## src/rtl/cond_seq_pkg.sv

```systemverilog
// Shared condition codes, sequencer states and the ARM condition evaluator.
// Used by cond_checker and cond_flag_sequencer.
package cond_seq_pkg;

  localparam logic [3:0] COND_EQ = 4'h0;
  localparam logic [3:0] COND_NE = 4'h1;
  localparam logic [3:0] COND_CS = 4'h2;
  localparam logic [3:0] COND_CC = 4'h3;
  localparam logic [3:0] COND_MI = 4'h4;
  localparam logic [3:0] COND_PL = 4'h5;
  localparam logic [3:0] COND_VS = 4'h6;
  localparam logic [3:0] COND_VC = 4'h7;
  localparam logic [3:0] COND_HI = 4'h8;
  localparam logic [3:0] COND_LS = 4'h9;
  localparam logic [3:0] COND_GE = 4'hA;
  localparam logic [3:0] COND_LT = 4'hB;
  localparam logic [3:0] COND_GT = 4'hC;
  localparam logic [3:0] COND_LE = 4'hD;
  localparam logic [3:0] COND_AL = 4'hE;
  localparam logic [3:0] COND_NV = 4'hF;

  typedef enum logic [2:0] {
    S_IDLE,
    S_EVAL,
    S_EXEC,
    S_LOAD,
    S_SETTLE
  } state_e;

  function automatic logic cond_eval(
    input logic [3:0] cond,
    input logic       n,
    input logic       z,
    input logic       c,
    input logic       v
  );
    logic r;
    r = 1'b0;
    case (cond)
      COND_EQ: r = z;
      COND_NE: r = !z;
      COND_CS: r = c;
      COND_CC: r = !c;
      COND_MI: r = n;
      COND_PL: r = !n;
      COND_VS: r = v;
      COND_VC: r = !v;
      COND_HI: r = c && !z;
      COND_LS: r = !c || z;
      COND_GE: r = (n == v);
      COND_LT: r = (n != v);
      COND_GT: r = !z && (n == v);
      COND_LE: r = z || (n != v);
      COND_AL: r = 1'b1;
      default: r = 1'b0;
    endcase
    return r;
  endfunction

endpackage

```

## src/rtl/cond_flag_sequencer_checker.sv

```systemverilog
// Combinational ARM condition check against N/Z/C/V.
// Shared with the branch unit.
module cond_checker
  import cond_seq_pkg::*;
(
  input  logic [3:0] cond_i,
  input  logic       n_i,
  input  logic       z_i,
  input  logic       c_i,
  input  logic       v_i,
  output logic       pass_o
);

  assign pass_o = cond_eval(cond_i, n_i, z_i, c_i, v_i);

endmodule

```

## src/rtl/cond_flag_sequencer.sv

```systemverilog
// Conditional-execution sequencer between issue logic and the ALU/flag pair.
// Define COND_STATS_EN to add exec_count/skip_count statistics outputs.
module cond_flag_sequencer
  import cond_seq_pkg::*;
#(
  parameter int SETTLE_CYCLES = 1,
  parameter int ALU_TIMEOUT   = 15
`ifdef COND_STATS_EN
  ,
  parameter int CNT_W         = 16
`endif
) (
  input  logic       clk,
  input  logic       rst_n,
  input  logic       instr_valid,
  output logic       instr_ready,
  input  logic [3:0] cond,
  input  logic       s_bit,
  input  logic       n_flag,
  input  logic       z_flag,
  input  logic       c_flag,
  input  logic       v_flag,
  output logic       alu_start,
  input  logic       alu_done,
  output logic       frld,
  output logic       cond_pass,
  output logic       instr_done,
  output logic       skipped,
  output logic       timeout_err,
  input  logic       clr_err
`ifdef COND_STATS_EN
  ,
  output logic [CNT_W-1:0] exec_count,
  output logic [CNT_W-1:0] skip_count
`endif
);

  localparam int TW = $clog2(ALU_TIMEOUT + 1);
  localparam int SW = (SETTLE_CYCLES > 0) ?
                      $clog2(SETTLE_CYCLES + 1) : 1;

  state_e        state_q, state_d;
  logic [3:0]    cond_q, cond_d;
  logic          sbit_q, sbit_d;
  logic [TW-1:0] tcnt_q, tcnt_d;
  logic [SW-1:0] scnt_q, scnt_d;
  logic          ready_q, ready_d;
  logic          start_q, start_d;
  logic          frld_q, frld_d;
  logic          pass_q, pass_d;
  logic          done_q, done_d;
  logic          skip_q, skip_d;
  logic          terr_q, terr_d;
  logic          to_hit;
  logic          eval_pass;

  cond_checker u_chk (
    .cond_i (cond_q),
    .n_i    (n_flag),
    .z_i    (z_flag),
    .c_i    (c_flag),
    .v_i    (v_flag),
    .pass_o (eval_pass)
  );

  always_comb begin
    state_d = state_q;
    cond_d  = cond_q;
    sbit_d  = sbit_q;
    tcnt_d  = tcnt_q;
    scnt_d  = scnt_q;
    start_d = 1'b0;
    frld_d  = 1'b0;
    pass_d  = pass_q;
    done_d  = 1'b0;
    skip_d  = 1'b0;
    to_hit  = 1'b0;
    unique case (state_q)
      S_IDLE: begin
        if (instr_valid && ready_q) begin
          cond_d  = cond;
          sbit_d  = s_bit;
          state_d = S_EVAL;
        end
      end
      S_EVAL: begin
        pass_d = eval_pass;
        if (eval_pass) begin
          state_d = S_EXEC;
          start_d = 1'b1;
          tcnt_d  = TW'(1);
        end else begin
          state_d = S_IDLE;
          done_d  = 1'b1;
          skip_d  = 1'b1;
        end
      end
      S_EXEC: begin
        tcnt_d = tcnt_q + TW'(1);
        if (alu_done) begin
          if (sbit_q) begin
            state_d = S_LOAD;
            frld_d  = 1'b1;
          end else begin
            state_d = S_IDLE;
            done_d  = 1'b1;
          end
        end else if (tcnt_q == TW'(ALU_TIMEOUT)) begin
          state_d = S_IDLE;
          done_d  = 1'b1;
          to_hit  = 1'b1;
        end
      end
      S_LOAD: begin
        if (SETTLE_CYCLES > 0) begin
          state_d = S_SETTLE;
          scnt_d  = SW'(1);
        end else begin
          state_d = S_IDLE;
          done_d  = 1'b1;
        end
      end
      S_SETTLE: begin
        if (scnt_q == SW'(SETTLE_CYCLES)) begin
          state_d = S_IDLE;
          done_d  = 1'b1;
        end else begin
          scnt_d = scnt_q + SW'(1);
        end
      end
      default: state_d = S_IDLE;
    endcase
    // set beats clear so a fresh timeout is never lost
    terr_d = to_hit ? 1'b1 : (clr_err ? 1'b0 : terr_q);
    // completion cycle is not an accept cycle
    ready_d = (state_d == S_IDLE) && !done_d;
  end

  always_ff @(posedge clk or negedge rst_n) begin
    if (!rst_n) begin
      state_q <= S_IDLE;
      cond_q  <= '0;
      sbit_q  <= 1'b0;
      tcnt_q  <= '0;
      scnt_q  <= '0;
      ready_q <= 1'b1;
      start_q <= 1'b0;
      frld_q  <= 1'b0;
      pass_q  <= 1'b0;
      done_q  <= 1'b0;
      skip_q  <= 1'b0;
      terr_q  <= 1'b0;
    end else begin
      state_q <= state_d;
      cond_q  <= cond_d;
      sbit_q  <= sbit_d;
      tcnt_q  <= tcnt_d;
      scnt_q  <= scnt_d;
      ready_q <= ready_d;
      start_q <= start_d;
      frld_q  <= frld_d;
      pass_q  <= pass_d;
      done_q  <= done_d;
      skip_q  <= skip_d;
      terr_q  <= terr_d;
    end
  end

  assign instr_ready = ready_q;
  assign alu_start   = start_q;
  assign frld        = frld_q;
  assign cond_pass   = pass_q;
  assign instr_done  = done_q;
  assign skipped     = skip_q;
  assign timeout_err = terr_q;

`ifdef COND_STATS_EN
  logic [CNT_W-1:0] exec_q, skipc_q;

  always_ff @(posedge clk or negedge rst_n) begin
    if (!rst_n) begin
      exec_q  <= '0;
      skipc_q <= '0;
    end else if (state_q == S_EVAL) begin
      if (eval_pass && !(&exec_q))
        exec_q <= exec_q + 1'b1;
      if (!eval_pass && !(&skipc_q))
        skipc_q <= skipc_q + 1'b1;
    end
  end

  assign exec_count = exec_q;
  assign skip_count = skipc_q;
`endif

endmodule
```

## config.mk

```make
export PLATFORM = asap7
export DESIGN_NAME = cond_flag_sequencer
export DESIGN_NICKNAME = d
export VERILOG_FILES = /design/src/rtl/cond_seq_pkg.sv /design/src/rtl/cond_flag_sequencer_checker.sv /design/src/rtl/cond_flag_sequencer.sv
export SDC_FILE = /design/constraint.sdc
export NUM_CORES = 1
export LEC_CHECK = 0
export BUFFER_PORTS_ARGS = -buffer_cell BUFx3_ASAP7_75t_R
export CAP_MARGIN = 30
export CELL_PAD_IN_SITES_DETAIL_PLACEMENT = 1
export CELL_PAD_IN_SITES_GLOBAL_PLACEMENT = 1
export CORE_MARGIN = 1
export CORE_UTILIZATION = 44
export CORNER = WC
export CTS_CLUSTER_DIAMETER = 15
export CTS_CLUSTER_SIZE = 28
export DETAILED_ROUTE_END_ITERATION = 10
export PLACE_DENSITY_LB_ADDON = 0.15
export SETUP_SLACK_MARGIN = 20.0
export SLEW_MARGIN = 20
export SYNTH_ARGS = -nofsm -noshare
export SYNTH_HDL_FRONTEND = slang
export SYNTH_HIERARCHICAL = 1
export SYNTH_MINIMUM_KEEP_SIZE = 0
export SYNTH_SLANG_ARGS = --single-unit
```

## constraint.sdc

```tcl
# times in ps, capacitances in fF
create_clock -name clk -period 526 [get_ports clk]
set_input_delay 105.2 -clock clk [delete_from_list [all_inputs] [get_ports clk]]
set_output_delay 105.2 -clock clk [all_outputs]
set_load 3 [all_outputs]
```

# Word-level counts from Yosys, hierarchy flattened
# Cells that the tools add are included.
[word_totals] latchBits=0 mem_bits_rw=0 rom_bits=0 ff_bits=20 mem_count=0
[classes] bitwise=0 muxes=28 div=0 n_mul=0 n_reduce_logical=19 shift=0 add_sub_neg=2 magnitude_cmp=0 n_eq_ne=22
[op_table] operator="4-bit == test, second input constant" count=8
[op_table] operator="4-bit by 3-bit == test with 1-bit output, second input constant" count=4
[op_table] operator="1-bit two-way mux" count=16
[op_table] operator="1-bit case mux with 15 select lines" count=1
[op_table] operator="3-bit case mux with 5 select lines" count=1
[op_table] operator="3-bit two-way mux" count=4
[op_table] operator="4-bit by 2-bit == test with 1-bit output, second input constant" count=2
[op_table] operator="4-bit case mux with 2 select lines" count=1
[op_table] operator="3-bit by 2-bit == test with 1-bit output, second input constant" count=2
[op_table] operator="3-bit logical NOT" count=2
[op_table] operator="2-bit nonzero test" count=3
[op_table] operator="1-bit logical NOT" count=5
[op_table] operator="4-bit by 1-bit adder with 4-bit output, second input constant" count=1
[op_table] operator="4-bit by 1-bit == test with 1-bit output, second input constant" count=1
[op_table] operator="1-bit logical AND" count=4
[op_table] operator="4-bit logical NOT" count=1
[op_table] operator="2-bit two-way mux" count=2
[op_table] operator="4-bit two-way mux" count=1
[op_table] operator="2-bit AND reduction" count=2
[op_table] operator="3-bit by 1-bit == test with 1-bit output, second input constant" count=1
[op_table] operator="3-bit == test, second input constant" count=1
[op_table] operator="1-bit case mux with 3 select lines" count=1
[op_table] operator="1-bit logical OR" count=2
[op_table] operator="2-bit != test, second input constant" count=1
[op_table] operator="other kinds (4)" count=4

# Longest topological paths before layout
# Gate-level depths: netlist (run 1).
[depth] word_depth=7 mapped_depth=10 depth_no_buf=9

# Modules after synthesis
# Netlist (run 1), hierarchy kept.
[modules_own_cells] module="cond_flag_sequencer" cells_per_inst=94 area_each_um2=14.405 instances=1 seq_area_each_um2=7.582
[modules_own_cells] module="cond_checker" cells_per_inst=18 area_each_um2=1.677 instances=1 seq_area_each_um2=0.000

# Worst setup path before layout (run 1)
# No wires, ideal clock.
[synth_path] kind="input port to flip-flop" start="in n_flag" end="reg ready_q (netlist: instr_ready)" cell_stages=9 slack_ps=51.7 arrival_time_ps=435.5 n_path_buf=1 required_time_ps=487.2 path_cell_list="XNOR2x1 > OA21x2 > OR4x1 > OA21x2 > XOR2x1 > AND4x2 > BUFx6f > OR4x1 > AOI211x1"
[synth_via] elab_chain_len=7 elab_cells_between_ends=13 classes_between="2 x eq/ne; 5 x mux; 6 x reduce/logical"
[synth_lines] element="start, declared" line="cond_flag_sequencer.sv:19" text="input logic n_flag,"
[synth_lines] element="1-bit != test / 1-bit == test (equally long branches)"
[synth_lines] element="1-bit logical OR / 1-bit logical AND (equally long branches)" line="cond_seq_pkg.sv:53, cond_seq_pkg.sv:52"
[synth_lines] element="1-bit case mux with 15 select lines (*)" line="cond_seq_pkg.sv:39" text="case (cond)"
[synth_lines] element="named net eval_pass" line="cond_flag_sequencer.sv:55" text="logic eval_pass;"
[synth_lines] element="2-bit two-way mux / 1-bit two-way mux (equally long branches)" line="cond_flag_sequencer.sv:88" text="if (eval_pass) begin"
[synth_lines] element="3-bit case mux with 5 select lines / 1-bit case mux with 3 select lines (equally long branches)" line="cond_flag_sequencer.sv:78" text="unique case (state_q)"
[synth_lines] element="3-bit logical NOT / 1-bit logical NOT (equally long branches)" line="cond_flag_sequencer.sv:136" text="ready_d = (state_d == S_IDLE) && !done_d;"
[synth_lines] element="1-bit logical AND (*)" line="cond_flag_sequencer.sv:136"
[synth_lines] element="named net ready_d" line="cond_flag_sequencer.sv:47" text="logic ready_q, ready_d;"
[synth_lines] element="end signal, assigned" line="cond_flag_sequencer.sv:159" text="ready_q <= ready_d;"
[synth_lines] element="end, declared" line="cond_flag_sequencer.sv:47"
# Mark *: on every way through the listed nets, which the timed path passes. The rest lies on a longest branch.
# A chain may end at the register's enable or synchronous reset.

# Worst setup path after layout (run 1)
[layout_path] start="reg cond_q[2]" end="reg tcnt_q[0]"
[layout_via] elab_chain_len=4 elab_cells_between_ends=18 classes_between="15 x eq/ne; 1 x mux; 2 x reduce/logical"
[layout_lines] element="start, declared" line="cond_flag_sequencer.sv:43" text="logic [3:0] cond_q, cond_d;"
[layout_lines] element="start signal, assigned" line="cond_flag_sequencer.sv:155" text="cond_q <= cond_d;"
[layout_lines] element="4-bit == test (tied with other cells)" line="cond_seq_pkg.sv:39"
[layout_lines] element="1-bit case mux with 15 select lines (*)" line="cond_seq_pkg.sv:39"
[layout_lines] element="named net eval_pass" line="cond_flag_sequencer.sv:55"
[layout_lines] element="2-bit != test (no source line) (*)"
[layout_lines] element="2-bit AND reduction (no source line) (*)"
[layout_lines] element="end signal, assigned" line="cond_flag_sequencer.sv:157" text="tcnt_q <= tcnt_d;"
[layout_lines] element="end, declared" line="cond_flag_sequencer.sv:45" text="logic [TW-1:0] tcnt_q, tcnt_d;"
# Marked as above.

==> results by group, run 1 <==
Outcome
  • Status: complete, no violations

Worst setup path
  • Worst Setup Start Kind: flop
  • Crit-path cells: INVx1 -> INVx1 -> OA211x2 -> NOR2x1 -> OA21x2 -> XOR2x1 -> AND4x2 -> NOR2x1 -> AOI21x1
  • Crit path DAT: 516 ps
  • Biggest cell delay along the critical path: 96 ps
  • Kind of critical path: flop to flop
  • Slowest cell on crit path: DFFASRHQNx1
  • WP data required: 567 ps
  • Flop2flop setup slack: 50 ps
  • Critical-path maximum fanout: 6
  • CP endpoint kind: flop

Cells and area
  • FF/Latch Area: 7.58 um^2
  • Multi-input gate area: 6.95 um^2
  • Fillers: 274
  • Number of diodes: 0
  • Share of cells above drive strength 1: 33.1%
  • Syn-to-layout area delta: 23.2%
  • Final layout net count: 166

STA
  • Min Tclk post-route: 476 ps
  • Final period util: 90.4%
  • Final WS setup: 50.3 ps
  • RSZ-0062 raised after global routing: false
  • Final hold vios: 0
  • Skew final: 6.73 ps
  • Slew @ Worst Pin: 137 ps
  • Setup TNS: 0 ps
  • # setup viols final: 0
  • Max Slew Vio Count: 0
  • Slew margin rel.: 57.3%
  • Max Clock Freq: 2100 MHz

Drt
  • DRT Pass-1 Iters: 2
  • DRT iter0 DRCs: 7
  • Routed vias/inst: 5.56
  • Post-Route WL: 283 um
  • Routed wl M4: 25 um
  • Remaining antenna violation count: 0
  • Routed length per instance: 1.45 um
  • Via count: 1085
  • DRC violations left: 0
  • M2 WL: 110 um
  • Routed wl M3: 135 um

Yosys
  • Avg Inst Size Synth: 0.144 um^2
  • Synth top area share: 47.1%
  • Cell count after synthesis: 112
  • Synth area leaders: DFFASRHQNx1 47%, INVx1 6.3%, OR3x1 3.3%
  • FFs w/ async S/R, synth: 100%
  • Top-count cell post-synth: INVx1
  • #FFs+latches synth: 20
  • Commonest cells post-synth: 23 x INVx1, 20 x DFFASRHQNx1, 6 x OR3x1
  • Area leader, netlist: DFFASRHQNx1
  • Mapped Area: 16.1 um^2
  • Yosys warning total: 33
  • Netlist cell types: 33
  • Seq/Total Area, Yosys: 47.1%
  • Most used DFF post-synth: DFFASRHQNx1

Clock tree
  • Clock Pin Slew Worst Setup and Hold Paths: 55 ps
  • Htree depth: 1
  • CTS Root Cell: BUFx2
  • CTS Buf Count: 3
  • CTS tree: built
  • Hold buffer count at CTS: 0
  • CTS Buffer Depth: 2
  • Clock latency on the worst-skew pair: 70 ps
  • Clock sink count: 20

Flow run
  • Max-cap viol count: 0

Die
  • Die area: 64.7 um^2
  • Core box area: 35.6 um^2
  • Chip Height: 8.05 um
  • Starting Density: 45.2%
  • Core Rows: 22
  • I/O Pins: 21
  • Die Wd: 8.05 um

GRT
  • Remaining global-route overflow: 0
  • Pin count of the biggest net entering global routing: 21
  • Vias in the first global route: 1055
  • Total track usage: 5.86%
  • Global-route wire length before repair: 481 um

Placed design
  • Dpl ws: 20.3 ps
  • Port bufs: 20
  • Routability Congestion: 0.501
  • Post-DP HPWL: 228 um

Power and ir drop
  • Pwr dens: 8530 nW/um^2
  • PnR Total Power: 0.169 mW
  • Peak VDD IR: 2.16 mV
  • Leak: 186 nW

Worst hold path
  • Hold Crit Class: primary input to async pin
==> final cells by class <==
class                      instances  share of cell area, %
sequential                        20                   38.3
multi-input combinational         63                   35.1
timing repair buffer              20                   8.83
tap                               44                   6.48
inverter                          24                   5.45
tie                               20                   4.42
clock buffer                       3                   1.10
clock inverter                     1                  0.368
==> cells by family after synthesis <==
group,Yosys count,synth area share (%)
buffers and inverters,28,9.34
AO/OA/AOI/OAI,22,16.0
other,1,0.272
AND/OR/NAND/NOR,39,25.1
XOR/XNOR,2,2.18
flip-flops,20,47.1
==> placed cells by master (no fill, tap or decap), drive strengths merged <==
master     Yosys  final
OA211          2      2
INV           24     25
BUF            4     23
AO32           1      1
OAI21          3      3
OAI22          1      1
AND2           5      5
AND3           3      3
NOR2           6      6
AOI21          1      1
AND5           1      1
NAND3          1      1
OR3            6      6
AOI211         1      1
XOR2           1      1
AND4           4      4
XNOR2          1      1
TIEHI          1     20
DFFASRHQN     20     20
NAND2          5      5
OR4            3      3
OA21           5      5
AO22           2      2
AO21           5      5
OA31           1      1
NOR3           1      1
OR2            4      4
==> path summary, 6_finish.rpt <==
path,start,to,depth (start not counted)
setup / recovery,cond_q[2],tcnt_q[0],9
hold / removal,rst_n,cond_q[3],1
setup reg to reg,cond_q[2],tcnt_q[0],9
hold reg to reg,tcnt_q[3],tcnt_q[3],1
max in group asynchronous,rst_n,instr_ready,1
min in group clk,alu_done,frld,2
==> per-stage QoR <==
step | hold slack [ps] | cell area, um^2 | utilization (%) | std cells
finish | 28.9 | 19.8 | 55.7 | 195
detailed placement | 96.6 | 19.5 | 54.8 | 191
global route | 26.2 | 19.8 | 55.7 | 195
CTS | 29.6 | 19.8 | 55.6 | 195
global placement | 93.6 | 19.5 | 54.8 | 191
floorplan | 62.4 | 16.9 | - | 131
==> metal layers <==
layer	global-route usage (%)	part of all wire (%)
M5	2.64	4.2
M3	11.6	48
M4	2.20	8.8
M2	12.4	39
M7	0	0
M6	0	0
==> sequential cells by signal, indices dropped and copies added, names as in the netlist <==
register	cells
cond_q	4
tcnt_q	4
state_q	3
alu_start	1
cond_pass	1
frld	1
instr_done	1
instr_ready	1
sbit_q	1
scnt_q	1
skipped	1
timeout_err	1
==> critical path, delay by kind of cell, from the launching register on <==
kind / cells / cell delay [ps]
compound gates: 3 / 114
xor+xnor: 1 / 46
buf+inv: 2 / 62
flops: 1 / 96
simple gates: 3 / 126
==> power breakdown <==
group	switching, mW	total, mW	internal [mW]
registers	0.0135	0.0659	0.0524
clock network	0.0112	0.0165	0.00528
logic	0.0447	0.0866	0.0417
total	0.0695	0.169	0.0994
==> what timing repair did <==
action                                  in CTS  in global routing
gates resized for setup                      0                  1
endpoints found under the setup margin       0                  1
setup buffers                                0                  0
Note: power is estimated with default switching activity, not from simulation.
==> inputs of run 2 (changes only) <==
--- a/config.mk
+++ b/config.mk
@@ -10,7 +10,7 @@
 export CELL_PAD_IN_SITES_DETAIL_PLACEMENT = 1
 export CELL_PAD_IN_SITES_GLOBAL_PLACEMENT = 1
 export CORE_MARGIN = 1
-export CORE_UTILIZATION = 44
+export CORE_UTILIZATION = 45
 export CORNER = WC
 export CTS_CLUSTER_DIAMETER = 15
 export CTS_CLUSTER_SIZE = 28
@@ -20,6 +20,5 @@
 export SLEW_MARGIN = 20
 export SYNTH_ARGS = -nofsm -noshare
 export SYNTH_HDL_FRONTEND = slang
-export SYNTH_HIERARCHICAL = 1
-export SYNTH_MINIMUM_KEEP_SIZE = 0
 export SYNTH_SLANG_ARGS = --single-unit
+export TNS_END_PERCENT = 20
==> results by group, run 2 <==
Power and ir drop
  • Peak VDD IR: 2.61 mV (+21%)
  • Leak: 202 nW (+8.6%)
  • Pwr dens: 8310 nW/um^2 (-2.6%)

Cells and area
  • Fillers: 268 (-2.2%)
  • Final layout net count: 177 (+6.6%)
  • Largest regs: cond_q x4, tcnt_q x4, state_q x3
  • Syn-to-layout area delta: 21.6%
  • Multi-input gate area: 8.62 um^2 (+24%)
  • Number of diodes: 0 (unchanged)
  • Final Instance Area: 21.3 um^2 (+7.7%)
  • FF/Latch Area: 7.58 um^2 (unchanged)
  • Share of cells above drive strength 1: 31.5% (-1.6 points)
  • Most frequent cells in the layout: 20 x DFFASRHQNx1, 20 x TIEHIx1, 20 x BUFx3

Yosys
  • Mapped Area: 17.5 um^2 (+9.1%)
  • Avg Inst Size Synth: 0.140 um^2 (-2.3%)
  • Cell count after synthesis: 125 (+12%)
  • Yosys warning total: 1 (-97%)
  • Commonest cells post-synth: 20 x DFFASRHQNx1, 19 x INVx1, 9 x AO21x1, 9 x NOR2x1, 8 x AND3x1
  • Synth top area share: 43.2% (-3.9 points)
  • Most used DFF post-synth: DFFASRHQNx1
  • #FFs+latches synth: 20 (unchanged)
  • Netlist cell types: 28 (-15%)
  • FFs w/ async S/R, synth: 100% (unchanged)
  • Area leader, netlist: DFFASRHQNx1
  • Seq/Total Area, Yosys: 43.2% (-3.9 points)
  • Synth area leaders: DFFASRHQNx1 43%, INVx1 4.7%, AO21x1 4.5%
  • Top-count cell post-synth: DFFASRHQNx1

Die
  • Die Wd: 8.24 um (+2.5%)
  • Core Rows: 22 (unchanged)
  • Chip Height: 8.24 um (+2.5%)
  • I/O Pins: 21 (unchanged)
  • Die area: 67.9 um^2 (+5.0%)
  • Core box area: 36.9 um^2 (+3.6%)
  • Starting Density: 47.6% (+2.4 points)

Clock tree
  • Hold buffer count at CTS: 0 (unchanged)
  • Clock sink count: 20 (unchanged)
  • CTS Buffer Depth: 2 (unchanged)
  • Clock latency on the worst-skew pair: 70 ps (about the same)
  • CTS Buf Count: 3 (unchanged)
  • Post-CTS sizing: 0 (unchanged)
  • CTS Root Cell: BUFx2
  • Clock Pin Slew Worst Setup and Hold Paths: 57 ps (+2 ps)
  • Setup Fix Bufs, Post-CTS: 0 (unchanged)
  • CTS tree: built
  • Htree depth: 1 (unchanged)

STA
  • Min Tclk post-route: 418 ps (-58.1 ps)
  • Setup TNS: 0 ps (unchanged)
  • Max Clock Freq: 2390 MHz (+14%)
  • # setup viols final: 0 (unchanged)
  • Slew @ Worst Pin: 158 ps (+21.6 ps)
  • Final hold vios: 0 (unchanged)
  • Skew final: 9.45 ps (+2.72 ps)
  • Fin Hold WS: 28.3 ps (-0.616 ps)
  • Final period util: 79.4% (-11 points)
  • RSZ-0062 raised after global routing: false
  • Slew margin rel.: 50.5% (-6.8 points)
  • Max Slew Vio Count: 0 (unchanged)

Worst setup path
  • Crit path buf inv count: 1 (-1)
  • Crit path DAT: 464 ps (-52 ps)
  • Worst R2R Path Depth: 5 (-4)
  • Worst path top cell family by delay: flip-flops
  • Biggest cell delay along the critical path: 139 ps (+43 ps)
  • Slowest cell on crit path: DFFASRHQNx1
  • CP endpoint kind: flop
  • R2r endpoint: tcnt_q[3]
  • Critical-path maximum fanout: 7 (+1)
  • Crit-path cells: INVx1 -> AO211x2 -> AO21x1 -> AND4x1 -> OA21x2
  • Worst r2r src: cond_q[1]
  • Kind of critical path: flop to flop
  • Worst Setup Start Kind: flop
  • WP data required: 572 ps (+6 ps)
  • Flop2flop setup slack: 108 ps (+58 ps)

Drt
  • Post-Route WL: 324 um (+14%)
  • Routed vias/inst: 5.87 (+5.5%)
  • Via count: 1209 (+11%)
  • Remaining antenna violation count: 0 (unchanged)
  • DRT Pass-1 Iters: 2 (unchanged)
  • DRT iter0 DRCs: 30 (+23)
  • DRC violations left: 0 (unchanged)
  • Routed length per instance: 1.57 um (+8.4%)

GRT
  • Pin count of the biggest net entering global routing: 21 (unchanged)
  • Remaining global-route overflow: 0 (unchanged)
  • Global-route wire length before repair: 546 um (+14%)
  • Total track usage: 6.23% (+0.36 points)
  • Vias in the first global route: 1215 (+15%)

Outcome
  • Status: complete, no violations

Placed design
  • Port bufs: 20 (unchanged)
  • Cell Area, Placed: 20.9 um^2 (+7.3%)
  • Post-DP HPWL: 265 um (+16%)
  • Routability Congestion: 0.478 (-4.7%)

Worst hold path
  • Hold Crit Class: primary input to async pin

Flow run
  • Max-cap viol count: 0 (unchanged)
-- run 2: routing by layer --
layer	global-route usage (%)	routed length, um	up-vias
M2	13.5	125	678
M4	2.09	21	10
M6	0	0	0
M5	1.42	9	0
M7	0	0	-
M3	13.2	167	45
M1	-	-	476
-- run 2: where the power goes --
| group | switching [mW] | internal, mW |
|---|---|---|
| clock network | 0.0107 | 0.00960 |
| logic | 0.0438 | 0.0468 |
| registers | 0.0173 | 0.0490 |
-- run 2: cells by family (layout without fill, tap and decap cells) --
logic type / Yosys count / count (layout) / share of synthesized area [%]
other cells: 1 / 20 / 0.249
buf+inv: 25 / 43 / 7.40
flops: 20 / 20 / 43.2
xor+xnor: 4 / 4 / 3.66
simple gates: 45 / 45 / 23.5
compound gates: 30 / 30 / 21.9
-- run 2: worst max path at each step --
stage,startpoint,endpoint,slack [ps],depth (start not counted)
floorplan,v_flag,state_q[1],114,6
finish,cond_q[1],tcnt_q[3],108,5
detailed placement,v_flag,tcnt_q[3],87,6
global placement,v_flag,tcnt_q[3],95,6
CTS,cond_q[1],tcnt_q[1],106,5
global route,cond_q[1],tcnt_q[2],93,5
-- run 2: through the flow --
step           cells  setup WS [ps]  power [mW]  util (%)
2_1_floorplan    144            114       0.145         -
3_3_place_gp     202           95.1       0.156      56.8
6_report         206            108       0.177      57.8
5_1_grt          206           92.6       0.185      57.8
4_1_cts          206            106       0.178      57.8
3_5_place_dp     202           87.3       0.158      56.8
-- run 2: cell type report --
| class | count | area share (%) |
|---|---|---|
| repair buffers | 20 | 8.20 |
| tie cells | 20 | 4.10 |
| well taps | 44 | 6.02 |
| multi-input cells | 79 | 40.4 |
| clock buffers | 4 | 1.85 |
| flip-flops and latches | 20 | 35.5 |
| inverters | 19 | 3.90 |
==> inputs of run 3 (changes only) <==
==> constraint.sdc (replaced) <==
# times in ps, capacitances in fF
create_clock -name clk -period 400 [get_ports clk]
set_input_delay 80 -clock clk [delete_from_list [all_inputs] [get_ports clk]]
set_output_delay 80 -clock clk [all_outputs]
set_load 3 [all_outputs]
==> results by group, run 3 (synthesis gave the netlist of run 2 again) <==
Power and ir drop
  • Leak: 220 nW (+9.1%)
  • Peak VDD IR: 2.90 mV (+11%)
  • Pwr dens: 10900 nW/um^2 (+31%)
  • PnR Total Power: 0.245 mW (+38%)

Cells and area
  • Multi-input gate area: 8.63 um^2 (+0.17%)
  • Final Instance Area: 22.5 um^2 (+5.5%)
  • Syn-to-layout area delta: 28.3%
  • Largest regs: cond_q x4, tcnt_q x4, state_q x3
  • Fillers: 279 (+4.1%)
  • Number of diodes: 0 (unchanged)
  • Share of cells above drive strength 1: 38.8% (+7.3 points)
  • FF/Latch Area: 7.58 um^2 (unchanged)
  • Most frequent cells in the layout: 21 x BUFx3, 20 x DFFASRHQNx1, 20 x TIEHIx1
  • Final layout net count: 194 (+9.6%)
  • Most common cell after layout, fill and taps aside: BUFx3

Die
  • Core Rows: 22 (unchanged)
  • I/O Pins: 21 (unchanged)
  • Chip Height: 8.24 um (unchanged)
  • Die Wd: 8.24 um (unchanged)
  • Core box area: 36.9 um^2 (unchanged)
  • Starting Density: 47.6% (unchanged)
  • Die area: 67.9 um^2 (unchanged)

Drt
  • DRT iter0 DRCs: 31 (+3.3%)
  • DRC violations left: 0 (unchanged)
  • Routed vias/inst: 5.69 (-3.1%)
  • Routed length per instance: 1.55 um (-1.5%)
  • DRT Pass-1 Iters: 2 (unchanged)
  • Via count: 1263 (+4.5%)
  • Post-Route WL: 344 um (+6.2%)
  • Remaining antenna violation count: 0 (unchanged)

STA
  • Final period util: 96.3% (+17 points)
  • # setup viols final: 0 (unchanged)
  • Final hold vios: 0 (unchanged)
  • Slew @ Worst Pin: 155 ps (-3.49 ps)
  • Max Clock Freq: 2600 MHz (+8.4%)
  • Max Slew Vio Count: 0 (unchanged)
  • Slew margin rel.: 51.6% (+1.1 points)
  • Min Tclk post-route: 385 ps (-32.4 ps)
  • Skew final: 6.51 ps (-2.94 ps)
  • RSZ-0062 raised after global routing: true

GRT
  • Global-route wire length before repair: 595 um (+9.0%)
  • Remaining global-route overflow: 0 (unchanged)
  • Total track usage: 6.78% (+0.55 points)
  • Pin count of the biggest net entering global routing: 21 (unchanged)
  • Vias in the first global route: 1297 (+6.7%)

Worst setup path
  • Kind of critical path: flop to flop
  • Crit-path cells: OR2x2 -> OA211x2 -> AOI211x1 -> AND4x2 -> OA21x2
  • Crit path DAT: 425 ps (-39 ps)
  • Crit path buf inv count: 0 (-1)
  • Biggest cell delay along the critical path: 121 ps (-18 ps)
  • Worst Setup Start Kind: flop
  • Slowest cell on crit path: DFFASRHQNx1
  • WP data required: 440 ps (-132 ps)
  • Worst path top cell family by delay: compound AO/OA/AOI/OAI gates
  • CP endpoint kind: flop
  • Flop2flop setup slack: 15 ps (-94 ps)
  • Critical-path maximum fanout: 5 (-2)

Clock tree
  • Clock sink count: 20 (unchanged)
  • Clock Pin Slew Worst Setup and Hold Paths: 49 ps (-8 ps)
  • Clock latency on the worst-skew pair: 67 ps (-3 ps)
  • CTS Root Cell: BUFx2
  • CTS Buffer Depth: 2 (unchanged)
  • CTS Buf Count: 3 (unchanged)
  • CTS tree: built
  • Htree depth: 1 (unchanged)

Flow run
  • Max-cap viol count: 0 (unchanged)

Worst hold path
  • Hold Crit Class: primary input to async pin

Placed design
  • Post-DP HPWL: 281 um (+6.2%)
  • Routability Congestion: 0.482 (+0.94%)
  • Port bufs: 20 (unchanged)
  • Cell Area, Placed: 21.8 um^2 (+4.2%)

Outcome
  • Status: complete, no violations
==> run 3: repair_timing <==
item	CTS	global route
hold buffers	0	0
setup buffers	4	2
pin swaps	3	3
gates resized for setup	3	0
setup endpoints to repair	8	13
==> run 3: power by group <==
| part | internal, mW | switching, mW |
|---|---|---|
| Combinational | 0.0759 | 0.0710 |
| Sequential | 0.0644 | 0.0148 |
| Clock | 0.00609 | 0.0128 |
==> run 3: layout make-up <==
| type | count | area share (%) |
|---|---|---|
| Tap cell | 44 | 5.70 |
| Timing Repair Buffer | 37 | 13.7 |
| Tie cell | 20 | 3.89 |
| Multi-Input combinational cell | 79 | 38.3 |
| Clock buffer | 3 | 0.972 |
| Inverter | 19 | 3.76 |
| Sequential cell | 20 | 33.7 |
==> run 3: final timing paths <==
path	startpoint	to	depth (start not counted)
max	cond_q[1]	tcnt_q[3]	5
min	rst_n	timeout_err	1
max reg2reg	cond_q[1]	tcnt_q[3]	5
min reg2reg	timeout_err	timeout_err	1
max in group asynchronous	rst_n	instr_ready	1
min in group clk	clr_err	timeout_err	2
==> run 3: layer usage <==
| metal | track usage (%) | vias up | routed length (um) |
|---|---|---|---|
| M7 | 0 | - | 0 |
| M6 | 0 | 0 | 0 |
| M5 | 1.29 | 0 | 8 |
| M4 | 2.21 | 9 | 22 |
| M3 | 15.3 | 50 | 184 |
| M2 | 13.9 | 695 | 128 |
| M1 | - | 509 | - |
==> run 3: through the flow <==
stage	util (%)	std cells	worst slack [ps]	hold slack (ps)	TNS (ps)
2_1_floorplan	-	144	-6.28	37.2	-6.28
5_1_grt	61.0	222	7.45	7.00	0
3_5_place_dp	59.1	213	-6.80	83.8	-24.4
3_3_place_gp	59.1	213	0.223	81.7	0
6_report	61.0	222	14.8	9.31	0
4_1_cts	60.6	220	14.6	8.78	0
